[config.mk]
export PLATFORM = ihp-sg13g2
export DESIGN_NAME = fifo_rd_arbiter
export DESIGN_NICKNAME = d
export VERILOG_FILES = /design/src/rtl/fifo_rd_arb_pkg.sv /design/src/rtl/fifo_rd_arbiter_rr_picker.sv /design/src/rtl/fifo_rd_arbiter.sv
export SDC_FILE = /design/constraint.sdc
export NUM_CORES = 1
export LEC_CHECK = 0
export BUFFER_PORTS_ARGS = -buffer_cell sg13g2_buf_2
export CORE_UTILIZATION = 50
export CTS_BUF_LIST = sg13g2_buf_8
export DETAILED_ROUTE_END_ITERATION = 16
export PLACE_DENSITY = 0.77
export SKIP_CTS_REPAIR_TIMING = 1
export SLEW_MARGIN = 20
export SYNTH_ARGS = -nofsm -noshare
export SYNTH_HDL_FRONTEND = slang
export SYNTH_SLANG_ARGS = --single-unit
[constraint.sdc]
create_clock -name rclk -period 2.3 [get_ports rclk]
set_input_delay 0.23 -clock rclk [delete_from_list [all_inputs] [get_ports rclk]]
set_output_delay 0.23 -clock rclk [all_outputs]
set_load 0.01 [all_outputs]
[src/rtl/fifo_rd_arb_pkg.sv]
// Shared definitions for the async-FIFO read-port arbiter: FSM encoding,
// burst counter sizing and the starvation threshold.
package fifo_rd_arb_pkg;

  typedef enum logic {
    IDLE  = 1'b0,
    GRANT = 1'b1
  } arb_state_e;

  localparam int unsigned STARVE_LIMIT = 16;

  // Counter holds 0..burst_max-1; keep at least one bit for burst_max=1.
  function automatic int unsigned burst_cnt_w(input int unsigned burst_max);
    return (burst_max > 1) ? $clog2(burst_max) : 1;
  endfunction

endpackage

[src/rtl/fifo_rd_arbiter_rr_picker.sv]
// Combinational round-robin picker: first asserted request at or after
// rr_ptr, wrapping past NUM_REQ-1 back to 0.
module rr_picker
  import fifo_rd_arb_pkg::*;
#(
  parameter int unsigned NUM_REQ = 4
) (
  input  logic [NUM_REQ-1:0]         req,
  input  logic [$clog2(NUM_REQ)-1:0] rr_ptr,
  output logic [NUM_REQ-1:0]         pick,
  output logic [$clog2(NUM_REQ)-1:0] pick_idx,
  output logic                       pick_valid
);

  localparam int unsigned IW = $clog2(NUM_REQ);

  logic [IW:0]   sum;
  logic [IW-1:0] cand;

  always_comb begin
    pick       = '0;
    pick_idx   = '0;
    pick_valid = 1'b0;
    sum        = '0;
    cand       = '0;
    for (int unsigned i = 0; i < NUM_REQ; i++) begin
      // rr_ptr and i are both below NUM_REQ, so one subtraction wraps it.
      sum = {1'b0, rr_ptr} + (IW+1)'(i);
      if (sum >= (IW+1)'(NUM_REQ)) begin
        sum = sum - (IW+1)'(NUM_REQ);
      end
      cand = sum[IW-1:0];
      if (!pick_valid && req[cand]) begin
        pick[cand] = 1'b1;
        pick_idx   = cand;
        pick_valid = 1'b1;
      end
    end
  end

endmodule

[src/rtl/fifo_rd_arbiter.sv]
// Round-robin arbiter sharing the async FIFO read port among NUM_REQ consumers.
// Optional statistics outputs (word_cnt, starve) under FIFO_RD_ARB_STATS_EN.
module fifo_rd_arbiter
  import fifo_rd_arb_pkg::*;
#(
  parameter int unsigned NUM_REQ    = 4,
  parameter int unsigned DATA_WIDTH = 8,
  parameter int unsigned BURST_MAX  = 4
) (
  input  logic                       rclk,
  input  logic                       rrst_n,
  input  logic [NUM_REQ-1:0]         req,
  input  logic                       rempty,
  input  logic [DATA_WIDTH-1:0]      rdata,
  output logic                       rinc,
  output logic [NUM_REQ-1:0]         grant,
  output logic [DATA_WIDTH-1:0]      dout,
  output logic                       dout_valid,
  output logic [$clog2(NUM_REQ)-1:0] dout_id
`ifdef FIFO_RD_ARB_STATS_EN
  ,
  output logic [15:0]                word_cnt,
  output logic [NUM_REQ-1:0]         starve
`endif
);

  localparam int unsigned IW = $clog2(NUM_REQ);
  localparam int unsigned BW = burst_cnt_w(BURST_MAX);
  localparam logic [BW-1:0] BURST_LAST = BW'(BURST_MAX - 1);
  localparam logic [IW-1:0] LAST_IDX   = IW'(NUM_REQ - 1);

  arb_state_e         state;
  logic [IW-1:0]      owner;
  logic [IW-1:0]      rr_ptr;
  logic [BW-1:0]      burst_cnt;
  logic [NUM_REQ-1:0] pick;
  logic [IW-1:0]      pick_idx;
  logic               pick_valid;
  logic               owner_req;
  logic               release_now;
  logic               rinc_d;
  logic [IW-1:0]      id_d;

  rr_picker #(
    .NUM_REQ (NUM_REQ)
  ) u_picker (
    .req        (req),
    .rr_ptr     (rr_ptr),
    .pick       (pick),
    .pick_idx   (pick_idx),
    .pick_valid (pick_valid)
  );

  // grant is zero outside GRANT, so this also keeps rinc low while idle.
  always_comb begin
    owner_req   = |(grant & req);
    rinc        = owner_req && !rempty;
    release_now = (state == GRANT) &&
                  (!owner_req || rempty || (rinc && (burst_cnt == BURST_LAST)));
  end

  always_ff @(posedge rclk or negedge rrst_n) begin
    if (!rrst_n) begin
      state     <= IDLE;
      grant     <= '0;
      owner     <= '0;
      rr_ptr    <= '0;
      burst_cnt <= '0;
    end else begin
      case (state)
        IDLE: begin
          if (pick_valid && !rempty) begin
            state     <= GRANT;
            grant     <= pick;
            owner     <= pick_idx;
            burst_cnt <= '0;
          end
        end
        GRANT: begin
          if (release_now) begin
            state  <= IDLE;
            grant  <= '0;
            rr_ptr <= (owner == LAST_IDX) ? '0 : owner + 1'b1;
          end else if (rinc) begin
            burst_cnt <= burst_cnt + 1'b1;
          end
        end
        default: state <= IDLE;
      endcase
    end
  end

  // FIFO presents rdata the cycle after rinc; capture it one cycle later.
  always_ff @(posedge rclk or negedge rrst_n) begin
    if (!rrst_n) begin
      rinc_d     <= 1'b0;
      id_d       <= '0;
      dout       <= '0;
      dout_valid <= 1'b0;
      dout_id    <= '0;
    end else begin
      rinc_d     <= rinc;
      id_d       <= owner;
      dout_valid <= rinc_d;
      if (rinc_d) begin
        dout    <= rdata;
        dout_id <= id_d;
      end
    end
  end

`ifdef FIFO_RD_ARB_STATS_EN
  localparam int unsigned SW = $clog2(STARVE_LIMIT + 1);
  localparam logic [SW-1:0] STARVE_MAX = SW'(STARVE_LIMIT);

  logic [SW-1:0] starve_cnt [NUM_REQ];

  always_ff @(posedge rclk or negedge rrst_n) begin
    if (!rrst_n) begin
      word_cnt <= '0;
      starve   <= '0;
      for (int unsigned i = 0; i < NUM_REQ; i++) begin
        starve_cnt[i] <= '0;
      end
    end else begin
      word_cnt <= word_cnt + 16'(dout_valid);
      for (int unsigned i = 0; i < NUM_REQ; i++) begin
        if (grant[i]) begin
          starve_cnt[i] <= '0;
          starve[i]     <= 1'b0;
        end else if (req[i]) begin
          // Saturating wait counter; flag is sticky until the next grant.
          if (starve_cnt[i] != STARVE_MAX) begin
            starve_cnt[i] <= starve_cnt[i] + 1'b1;
          end
          if (starve_cnt[i] == STARVE_MAX - 1'b1) begin
            starve[i] <= 1'b1;
          end
        end else begin
          starve_cnt[i] <= '0;
        end
      end
    end
  end
`else
  // Statistics are not built in this configuration.
`endif

endmodule

==> summary.md, run 1 <==
The floorplan step defined a die boundary enclosing 10080 um2. Once placement completed, the tool counted placed cells totaling 145. The H-tree was split into 2 levels. The finished layout holds 153 standard cells, fillers aside. The critical path contains buffers and inverters numbering 3 combined. Among all flip-flop cells after synthesis, the most frequent one is dfrbpq_1. The design received a total of 0 well taps at floorplan. Global routing used 5.404% of the available tracks across all layers. The logs give 966 for the number of global-route vias before repair and 0.89 ns for the signal arrival time at the worst endpoint. The via count was 939; the CTS clock-pin slew for the worst setup and hold paths was 0.03 ns. The run gives 2 as the maximum buffer depth of the clock tree. The netlist area before placement is 2137 um2. The delay contributed by the slowest stage of the critical path works out to 0.19 ns.

The worst setup path is captured at a primary output. Setup slack closes at 1.176 ns. The starting density of the core came out at 54.54%. The biggest area contributor in the post-synthesis netlist is dfrbpq_1. Dividing the detail-routed wire length by the instance count gives 23.93 um. The wire length of the first global-routing pass came out at 5961 um. The run gives 126 as the total nets after synthesis. The commonest cells after synthesis are 25 x dfrbpq_1, 13 x mux2_1, 10 x nand2_1, 10 x o21ai_1, 9 x inv_1. In this run the worst hold path is classified as register to register. The kind of start point of the critical path is a primary input.

Entering global routing, the biggest net connects 9 pins. In the routed design, unresolved DRC markers number 0. The clock network is responsible for 17.8% of the overall power. In this run the tightest slew margin relative to its limit is 90.25%. For the pin with the worst max-slew slack, the measured transition is 0.2445 ns. The worst-case vdd ir drop is 2.271 mV, and the final net count is 167.

The cell at the slowest stage of the critical path was a21oi_1. Counting the buffers created by CTS gives 5. The standby leakage power was 100.8 nW.

The vertical die dimension was 100.4 um; the ratio of cells with drive above 1 in the final layout was 24.18%. The HPWL after detailed placement came out at 2960 um. The number of violations of the max-capacitance limit was 0; the iteration-0 DRC count of the detailed router was 66. The tools report the number of distinct library cells after synthesis as 21. By startpoint and endpoint, the worst setup path is classified as primary input to primary output.

Dividing the final minimum period by the clock period gives 48.85%. The proportion of synthesized chip area in sequential cells came out at 57.31%. The total of warnings raised by yosys came out at 1. In this run the clock root is driven by a buf_8. The tools report the number of nets with antenna violations after routing as 0.

The sum of negative setup slack was 0 ns; the count of buffers from port buffering was 30. The logs give 4 for the iteration count of the initial detailed-routing pass and 1.114 ns for the minimum setup slack after placement. Combinational logic is responsible for 23.5% of the overall power. The ratio of routed vias to standard cells was 6.137. At the end of routability-driven placement, the weighted congestion stood at 0.4900. The run gives 890.0 MHz as the maximum clock rate. In this run the horizontal extent of the chip is 100.4 um. The internal portion of the total power is 1.153 mW. The kind of cell with the highest combined delay along the critical path is buffers and inverters. Most frequent cell on the critical path: buf_2. For this design the top-level I/O count stands at 31. The synthesized area per cell came out at 19.26 um2. After layout, the minimum clock period comes to 1.124 ns. The number of antenna violations at the first check in global routing came out at 0.

The flop and latch count out of synthesis is 25, and the post-synthesis cell count is 111. In this run the worst path has a maximum fanout of 8. The total congestion overflow after global routing is 0. The data required time of the worst path was 2.07 ns; the diode insertion count for antenna repair was 0.

The hold violation total from the final report was 0; the max-fanout violation count was 0. The routed design has 3662 um of wire. The switching part of the total came out at 22.05%. The area growth from synthesis to layout is 19.61%. The tools report the final count of pins violating max slew as 0. The run finished with clean final reports.

The total area inside the core boundary comes to 3919 um2. Relative contribution of sequential cells to total power: 58.7%. The share of the synthesized area in the top cell type came out at 57.31%. Walking the worst path, the cells encountered are buf_2 -> buf_1 -> a22oi_1 -> a21oi_1 -> buf_2.

Most frequent cell after synthesis: dfrbpq_1. Clock latency on the worst-skew pair, taken at its later pin, is 0.14 ns. Setup violations remaining at the end of the flow were counted as 0. Clock skew on the completed layout was measured at 0.001041 ns. Power dissipated by switching net loads: 326.1 uW. Ranked by total cell area, the synthesized netlist is headed by dfrbpq_1 57%, mux2_1 11%, o21ai_1 4.2%.

CTS saw 25 sinks. Setup repair after global routing left no endpoint under its margin. For this design the ratio of total power to cell area is 578.5 nW/um2. TritonCTS built the clock tree. After floorplanning, the core was divided into 16 placement rows.
## area by class of cell
cell class | count | area (um2)
clock buffers | 5 | 117.9
fillers | 195 | 1363
inverters | 9 | 48.99
flip-flops and latches | 25 | 1225
multi-input cells | 74 | 825.6
repair buffers | 37 | 323.0
clock inverters | 3 | 16.33
## power groups by stage
stage	logic, mW	registers (mW)	clock network (mW)
5_1_grt	0.382	0.884	0.289
3_3_place_gp	0.341	0.867	0
6_report	0.347	0.869	0.263
3_5_place_dp	0.346	0.876	0
2_1_floorplan	0.196	0.878	0
4_1_cts	0.350	0.870	0.269
## per-stage QoR
step	hold slack, ns	utilization (%)	power [mW]	area, um2
floorplan	0.1911	-	1.074	2137
finish	0.2274	65.23	1.479	2556
detailed placement	0.2257	61.81	1.222	2422
CTS	0.2238	65.23	1.490	2556
global route	0.2261	65.23	1.555	2556
global placement	0.2176	61.81	1.208	2422
## worst register-to-register path, stage by stage, from the launching register on
cell and delay (ns):
dfrbpq_1 0.20, nor2_1 0.21, and2_1 0.21, nand4_1 0.14
a21oi_1 0.10
## flip-flops by register name (all words and copies together), names as in the netlist
register,flops
dout,8
burst_cnt,2
dout_valid,1
rinc_d,1
grant,4
dout_id,2
owner,2
rr_ptr,2
state,1
id_d,2
## cell usage in the layout (no fill, tap or decap), drive strengths merged
cell type and instances:
nand2 10, nor2 5, a21oi 8, nor2b 3
dfrbpq 25, or4 1, or2 2, nand2b 1
a221oi 3, a22oi 6, buf 42, a21o 4
nand3 1, inv 12, and2 3, o21ai 10
xor2 1, nand4 3, mux2 13
## kinds of logic after synthesis
group / count (synthesis) / synth area share, %
AOI/OAI and AO/OA: 31 / 15.10
DFF: 25 / 57.31
buffers and inverters: 12 / 4.075
xor gates and xnor gates: 1 / 0.6792
muxes: 13 / 11.04
and+or+nand+nor: 29 / 11.80
## per-layer routing
layer | routed length, um | vias to the layer above | share of wire, % | track usage [%]
Metal3 | 1791 | 25 | 49 | 8.968
Metal2 | 1766 | 416 | 48 | 13.14
Metal4 | 104 | 0 | 2.8 | 0
Metal5 | 0 | - | 0 | 0
Metal1 | - | 498 | - | -
## path summary, 6_finish.rpt
| path | startpoint | to | slack [ns] | cells past startpoint |
|---|---|---|---|---|
| worst max-delay path | req[0] | rinc | 1.18 | 5 |
| worst min-delay path | owner[0] | id_d[0] | 0.23 | 0 |
| max in group asynchronous | rrst_n | dout[4] | 1.69 | 2 |
| min in group asynchronous | rrst_n | rinc_d | 0.32 | 1 |
| worst max register to register | state | grant[3] | 1.31 | 4 |
| worst min register to register | owner[0] | id_d[0] | 0.23 | 0 |
(Power assumes the default switching activity.)
==> run 2, diff against run 1 <==
- ABC_AREA: unset -> 1
- CORE_ASPECT_RATIO: unset -> 1.2
- PLACE_DENSITY: 0.77 -> 0.75
- clock period: 2.3 -> 1.05 ns (I/O delays scaled with it)
==> summary.md, run 2 <==
After the last flow step, the layout net total stands at 235. The proportion of synthesized chip area in sequential cells was 50.75%. Flop and latch count out of synthesis: 25. The congestion estimate from routability-driven global placement came to 0.5217. The standby leakage power was 109.6 nW; the number of nets with antenna violations after routing was 0. The clock arrives with 0.003198 ns of skew. The worst-case vdd ir drop is 10.04 mV, and the maximum clock rate is 885.5 MHz. CTS built an H-tree with a depth of 2.

For the worst-skew pair, the clock arrives at the later sink with an insertion delay of 0.14 ns. After detailed routing, the average wire length per cell comes to 21.11 um. 31 I/O pins were placed. The number of flip-flops in the largest register is 8, and the total track usage is 6.321%. The number of global-route vias before repair was 1261. Ranked by instance count, the synthesized netlist is headed by 37 x nand2_1, 25 x dfrbpq_1, 19 x nor2_1, 14 x nand3_1, 10 x mux2_1. Ranked by flip-flop count, first place goes to dout.

In this run the clock root is driven by a buf_8. For the post-layout worst setup margin, the log shows -0.07928 ns. The number of cells in the design after placement was 209; the number of antenna violations at the first check in global routing was 0. The flow ran to the end, but the final reports show violations. The post-route fraction of the period consumed by the critical path was 107.6%.

The class of the tightest hold or removal check was primary input to register. The area growth from synthesis to layout is 28.50%. Biggest fanout along the worst timing path: 5. The worst register-to-register path begins at rr_ptr[0]. The maximum buffer depth of the clock tree came out at 2.

In the final layout, the registers with the most flip-flops are dout (8), grant (4). The HPWL after detailed placement is 3601 um. The synthesized area per cell works out to 15.77 um2. The flow inserted 0 tap cells. The tightest hold path in the finished design has a slack of 0.1560 ns.

For the area of all placed cells without fillers, the log shows 3101 um2. The count of buffers from port buffering is 30, and the number of standard cells in the final layout excluding fillers is 221. For this run, design rule violations remaining after detail routing come to 0. The synthesized netlist occupies a cell area of 2413 um2. Count of standard-cell rows: 19. The most frequently used flop master after synthesis was dfrbpq_1.

The final critical delay including setup and external delays is 1.129 ns, and the vertical die dimension is 111.1 um. The iteration count of the initial detailed-routing pass is 4. The die covers 10930 um2. STA classifies the critical path endpoint as a register.

In this run the worst setup path begins at rr_ptr[0]. The checks that failed: negative setup slack. In this run the standard cell core region covers 4516 um2. The largest individual stage delay along the critical path comes from the cell dfrbpq_2. Leaving out fill and tap cells, the most frequent cells in the layout are 32 x buf_2, 30 x buf_1, 27 x nand2_1, 24 x dfrbpq_1, 16 x nand2_2. The run gives 0 as the final count of pins violating max slew. The share of the synthesized area in the top cell type was 50.75%; the instance area at placement was 2859 um2.

TritonCTS built the clock tree. The final route contains 1252 vias. For the pin with the worst max-slew slack, the measured transition is 0.2188 ns. The number of clock buffers added by TritonCTS is 5.

Clock-pin slew was measured on the worst setup and hold paths at 0.03 ns. The post-synthesis cell count is 153, and the max-slew headroom at the worst pin is 91.27%. The most frequent cell after synthesis is nand2_1. In the routed layout, each cell is associated on average with a via count of 5.665.

The most frequent standard cell in the layout excluding fill and tap cells is buf_2. The data required time of the worst path was 1.08 ns. 0 antenna diodes ended up in the layout.

By area the synthesized netlist is led by dfrbpq_1 51%, nand2_1 11%, mux2_1 7.5%. The first global-routing pass estimated 7531 um of wire. The logs give 0 for the max-fanout violation count and 220 for the number of inserted filler cells in the final layout. Synthesis produced a netlist with a net count of 168.

Startpoint of the tightest hold check path: rdata[0]. The signal on the critical path passes through buf_1 -> buf_1 -> nand2_2 -> nand2_2 -> nor2_2 -> and2_1 -> nor3_2 -> nor2b_2 -> nand2_2 -> nand2_2. For the signal arrival time at the worst endpoint, the log shows 1.15 ns. On the worst path, the slowest cell contributes a delay of 0.23 ns. Setup repair after global routing could not meet its margin everywhere.

Counting stages on the worst path, the most repeated cell is nand2_2. The tools report the overall power after layout as 4.368 mW. For this design the ratio of total power to cell area is 1409 nW/um2. From left edge to right edge, the die measures 98.42 um. For the total of warnings raised by yosys, the log shows 1. Setup violations remaining at the end of the flow were counted as 9. The CTS sink count is 25. The tools report the kind of start point of the critical path as a register.

The cell type with the largest total area after synthesis was dfrbpq_1. The tool flagged a number of max-cap violations equal to 0. The starting density of the core was 53.44%; the hold violation total from the final report was 0.

Entering global routing, the biggest net connects 9 pins. Synthesis instantiated 21 different standard cells from the library. Summed over all layers, the routed wires come to 4666 um.

For the Metal3 routed wirelength, the log shows 2035 um. The start-to-end type of the worst setup path was register to register. In the final routing, the length of wire on Metal2 measures 2402 um. For the total congestion overflow after global routing, the log shows 0. Ratio of cells with drive above 1 in the final layout: 33.03%. The first routing iteration left 95 violations. In the detailed route, the total length drawn on Metal4 is 227 um. For the final routed database, the setup TNS stands at -0.5148 ns.
==> run 2: through the flow <==
step                setup slack, ns  util, %
global route                -0.1725    68.66
CTS                         -0.1231    66.29
floorplan                 -0.005717        -
global placement           -0.09705    63.32
finish                     -0.07928    68.66
detailed placement          -0.1098    63.32
==> run 2: final timing paths <==
check,slack (ns),end,cells after the start
min in group asynchronous,0.17,grant[2],1
setup / recovery,-0.08,grant[3],10
setup reg to reg,-0.08,grant[3],10
hold reg to reg,0.26,id_d[1],0
max in group asynchronous,0.59,dout[0],2
hold / removal,0.16,dout[0],2
==> run 2: report_power, final <==
| part | total (mW) | internal, mW | switching [mW] |
|---|---|---|---|
| Sequential | 2.07 | 1.87 | 0.202 |
| Clock | 0.594 | 0.360 | 0.234 |
| Combinational | 1.71 | 0.807 | 0.899 |
==> run 2: cell type report <==
| type | instances | area (um2) | area share [%] |
|---|---|---|---|
| Sequential cell | 25 | 1227 | 39.56 |
| Multi-Input combinational cell | 113 | 1123 | 36.22 |
| Timing Repair Buffer | 63 | 531.6 | 17.14 |
| Inverter | 12 | 85.28 | 2.750 |
| Clock buffer | 5 | 117.9 | 3.803 |
| Clock inverter | 3 | 16.33 | 0.5266 |
==> run 2: cells by family after synthesis <==
family                    share of synthesized area (%)
AOI/OAI and AO/OA                                 3.383
DFF                                               50.75
and+or+nand+nor                                   31.35
buffers and inverters                             5.789
muxes                                             7.519
xor gates and xnor gates                          1.203
==> run 2: worst max-delay path, delay by kind of cell (launching register included) <==
kind	cells	cell delay (ns)
and+or+nand+nor	8	0.63
DFF	1	0.23
buffers and inverters	2	0.16
==> run 2: metal layers <==
metal / vias to the layer above / share of wire, % / global-route usage (%)
Metal2: 568 / 51 / 16.53
Metal1: 642 / - / -
Metal5: - / 0 / 0
Metal4: 0 / 4.9 / 0.1778
Metal3: 42 / 44 / 9.398
==> run 3, diff against run 2 <==
- CORE_MARGIN: unset -> 25
- MAX_ROUTING_LAYER: unset -> Metal4
==> summary.md, run 3 (same netlist as run 2, synthesis figures left out) <==
Adding up every negative setup slack in the final design gives -0.5108 ns. The logs give 14300 um2 for the floorplan die area and 4.415 mW for the overall power after layout. The run finished, with violations left. Tap insertion was completed with 0 tapcells.

Setup repair after global routing could not meet its margin everywhere. The share of total power dissipated in the clock network is 13.4%. The analysis attributes to cell leakage a power of 110.7 nW.

The checks that failed: negative setup slack. The tightest min-delay check is of the primary input to register type. For the pin with the worst max-slew slack, the measured transition is 0.2060 ns. For the number of inserted filler cells in the final layout, the log shows 206. The detailed router placed 1226 vias in this run. At the later pin of the worst-skew pair, clock insertion delay measures 0.14 ns. The floorplan step defined a core boundary enclosing 4516 um2. Data arrives at the worst endpoint at 1.18 ns. The run gives 0 as the number of violations of the max-capacitance limit. The initialized floorplan defines 19 standard-cell rows. The pre-antenna-repair detailed-routing pass consisted of 4 iterations. Sequential cells burn 47.0% of the power.

For the total track usage, the log shows 6.675%. For the diode insertion count for antenna repair, the log shows 0. The post-layout worst setup margin was -0.1024 ns; the wire length on Metal2 was 2669 um.

The most frequent standard cell in the layout excluding fill and tap cells is buf_2. The horizontal die dimension was 113.4 um. The final critical path takes up 109.8% of the cycle. STA classifies the critical path startpoint as a register. The tools report the clock root buffer as buf_8.

Endpoint class of the critical path: a register. The run gives 0 as the hold violation total from the final report. The synthesis-to-layout area growth is 29.62%, and the maximum clock rate is 867.8 MHz.

The logs give 0 for the max-fanout violation count and 93 for the iteration-0 DRC count of the detailed router. After layout, the minimum clock period comes to 1.152 ns. For the final database, setup skew stands at 0.001388 ns. Setup violations remaining at the end of the flow were counted as 8. The max-slew headroom at the worst pin is 91.78%, and the data required time of the worst path is 1.08 ns. Highest routed metal layer: Metal4. TritonCTS built the clock tree. Total number of H-tree levels: 2.

The initial utilization of the core area, before any placement, comes to 53.44%. Clock tree synthesis inserted a total of 5 buffers. The largest registers in the layout are dout (8), grant (4). VDD sags by at most 8.931 mV.

The CTS clock-pin slew for the worst setup and hold paths came out at 0.03 ns. The run gives 31 as the number of primary I/O pins. The power density of the placed cells is 1411 nW/um2. The first global-routing pass estimated 7574 um of wire. Detailed placement finished with a half-perimeter wire length of 3786 um. The number of global-route vias before repair is 1190. The number of nets with antenna violations after routing came out at 0. The register containing the most flip-flops in the final layout was dout. The tools report the final weighted congestion in routability-driven placement as 0.6466. Dividing the detail-routed wire length by the instance count gives 22.86 um.

The switching part of the total works out to 30.88%. Metal3 routed wirelength: 2139 um. The final count of pins violating max slew is 0. The run gives 9 as the maximum number of pins on one net before global-route repair. After global routing the overflow that remains totals 0. Combinational logic is responsible for 39.6% of the overall power. The clock passes through at most 2 buffers. The register with the most flip-flops in the layout has 8 of them.

The final net count is 235, and the ratio of routed vias to standard cells is 5.548. The ratio of cells with drive above 1 in the final layout was 34.39%. The library cells used most frequently in the layout, excluding fill and tap cells, are 32 x buf_2, 29 x nand2_1, 29 x buf_1, 23 x dfrbpq_1. Internal power comes to 3.051 mW. The biggest fanout along the worst timing path is 8. CTS sink count: 25.

Wires add up to 5052 um. Start-to-end type of the worst setup path: register to register. The tools report the number of antenna violations at the first check in global routing as 0. The die is 126.1 um tall.

For this design the total switching power over the nets is 1.363 mW. During placement, the flow inserted port buffers numbering 30. For the number of DRC violations after detailed routing, the log shows 0. Summed over all nets, wire length on Metal4 after detailed routing comes to 243 um.
## run 3: through the flow
step / cell area (um2) / utilization, % / instances / setup WS [ns] / hold slack [ns]
4_1_cts: 2990 / 66.21 / 216 / -0.1281 / 0.1492
3_3_place_gp: 2856 / 63.24 / 208 / -0.1111 / 0.2309
2_1_floorplan: 2422 / - / 153 / -0.005717 / 0.1911
6_report: 3128 / 69.26 / 221 / -0.1024 / 0.1538
5_1_grt: 3128 / 69.26 / 221 / -0.2024 / 0.1526
3_5_place_dp: 2856 / 63.24 / 208 / -0.1308 / 0.2375
## run 3: cell type report
type | instances | area (um2) | area share (%)
inverter | 12 | 79.83 | 2.552
clock inverter | 3 | 16.33 | 0.5220
timing repair buffer | 63 | 547.9 | 17.52
multi-input combinational | 113 | 1138 | 36.37
clock buffer | 5 | 117.9 | 3.770
sequential | 25 | 1228 | 39.27
## run 3: final timing paths
check                           startpoint  endpoint  slack [ns]  cells past startpoint
worst min register to register    owner[1]   id_d[1]        0.26                      0
max in group asynchronous           rrst_n   dout[6]        0.61                      2
worst max-delay path             rr_ptr[0]  grant[1]       -0.10                     10
worst max register to register   rr_ptr[0]  grant[1]       -0.10                     10
min in group asynchronous           rrst_n  owner[0]        0.17                      1
worst min-delay path              rdata[0]   dout[0]        0.15                      2
## run 3: worst max-delay path, cell delays in order (launching register included)
cell	delay, ns
dfrbpq_2	0.25
inv_4	0.05
nor2_2	0.09
nor2_1	0.06
nor2_2	0.08
inv_1	0.07
nor2_2	0.10
nand3_1	0.15
nand3_1	0.09
nand2_2	0.06
nand2_2	0.03
## run 3: per-layer routing
metal   track usage (%)  vias up
Metal5                -        -
Metal1                -      647
Metal4           0.1650        0
Metal3            7.382       45
Metal2            12.28      534
## run 3: power groups by stage
stage	combinational [mW]	clock, mW	sequential, mW
final	1.75	0.592	2.08
after global routing	1.93	0.639	2.12
after CTS	1.55	0.602	2.07
after detailed placement	1.53	0	2.08
after global placement	1.50	0	2.06
after floorplan	0.967	0	2.06
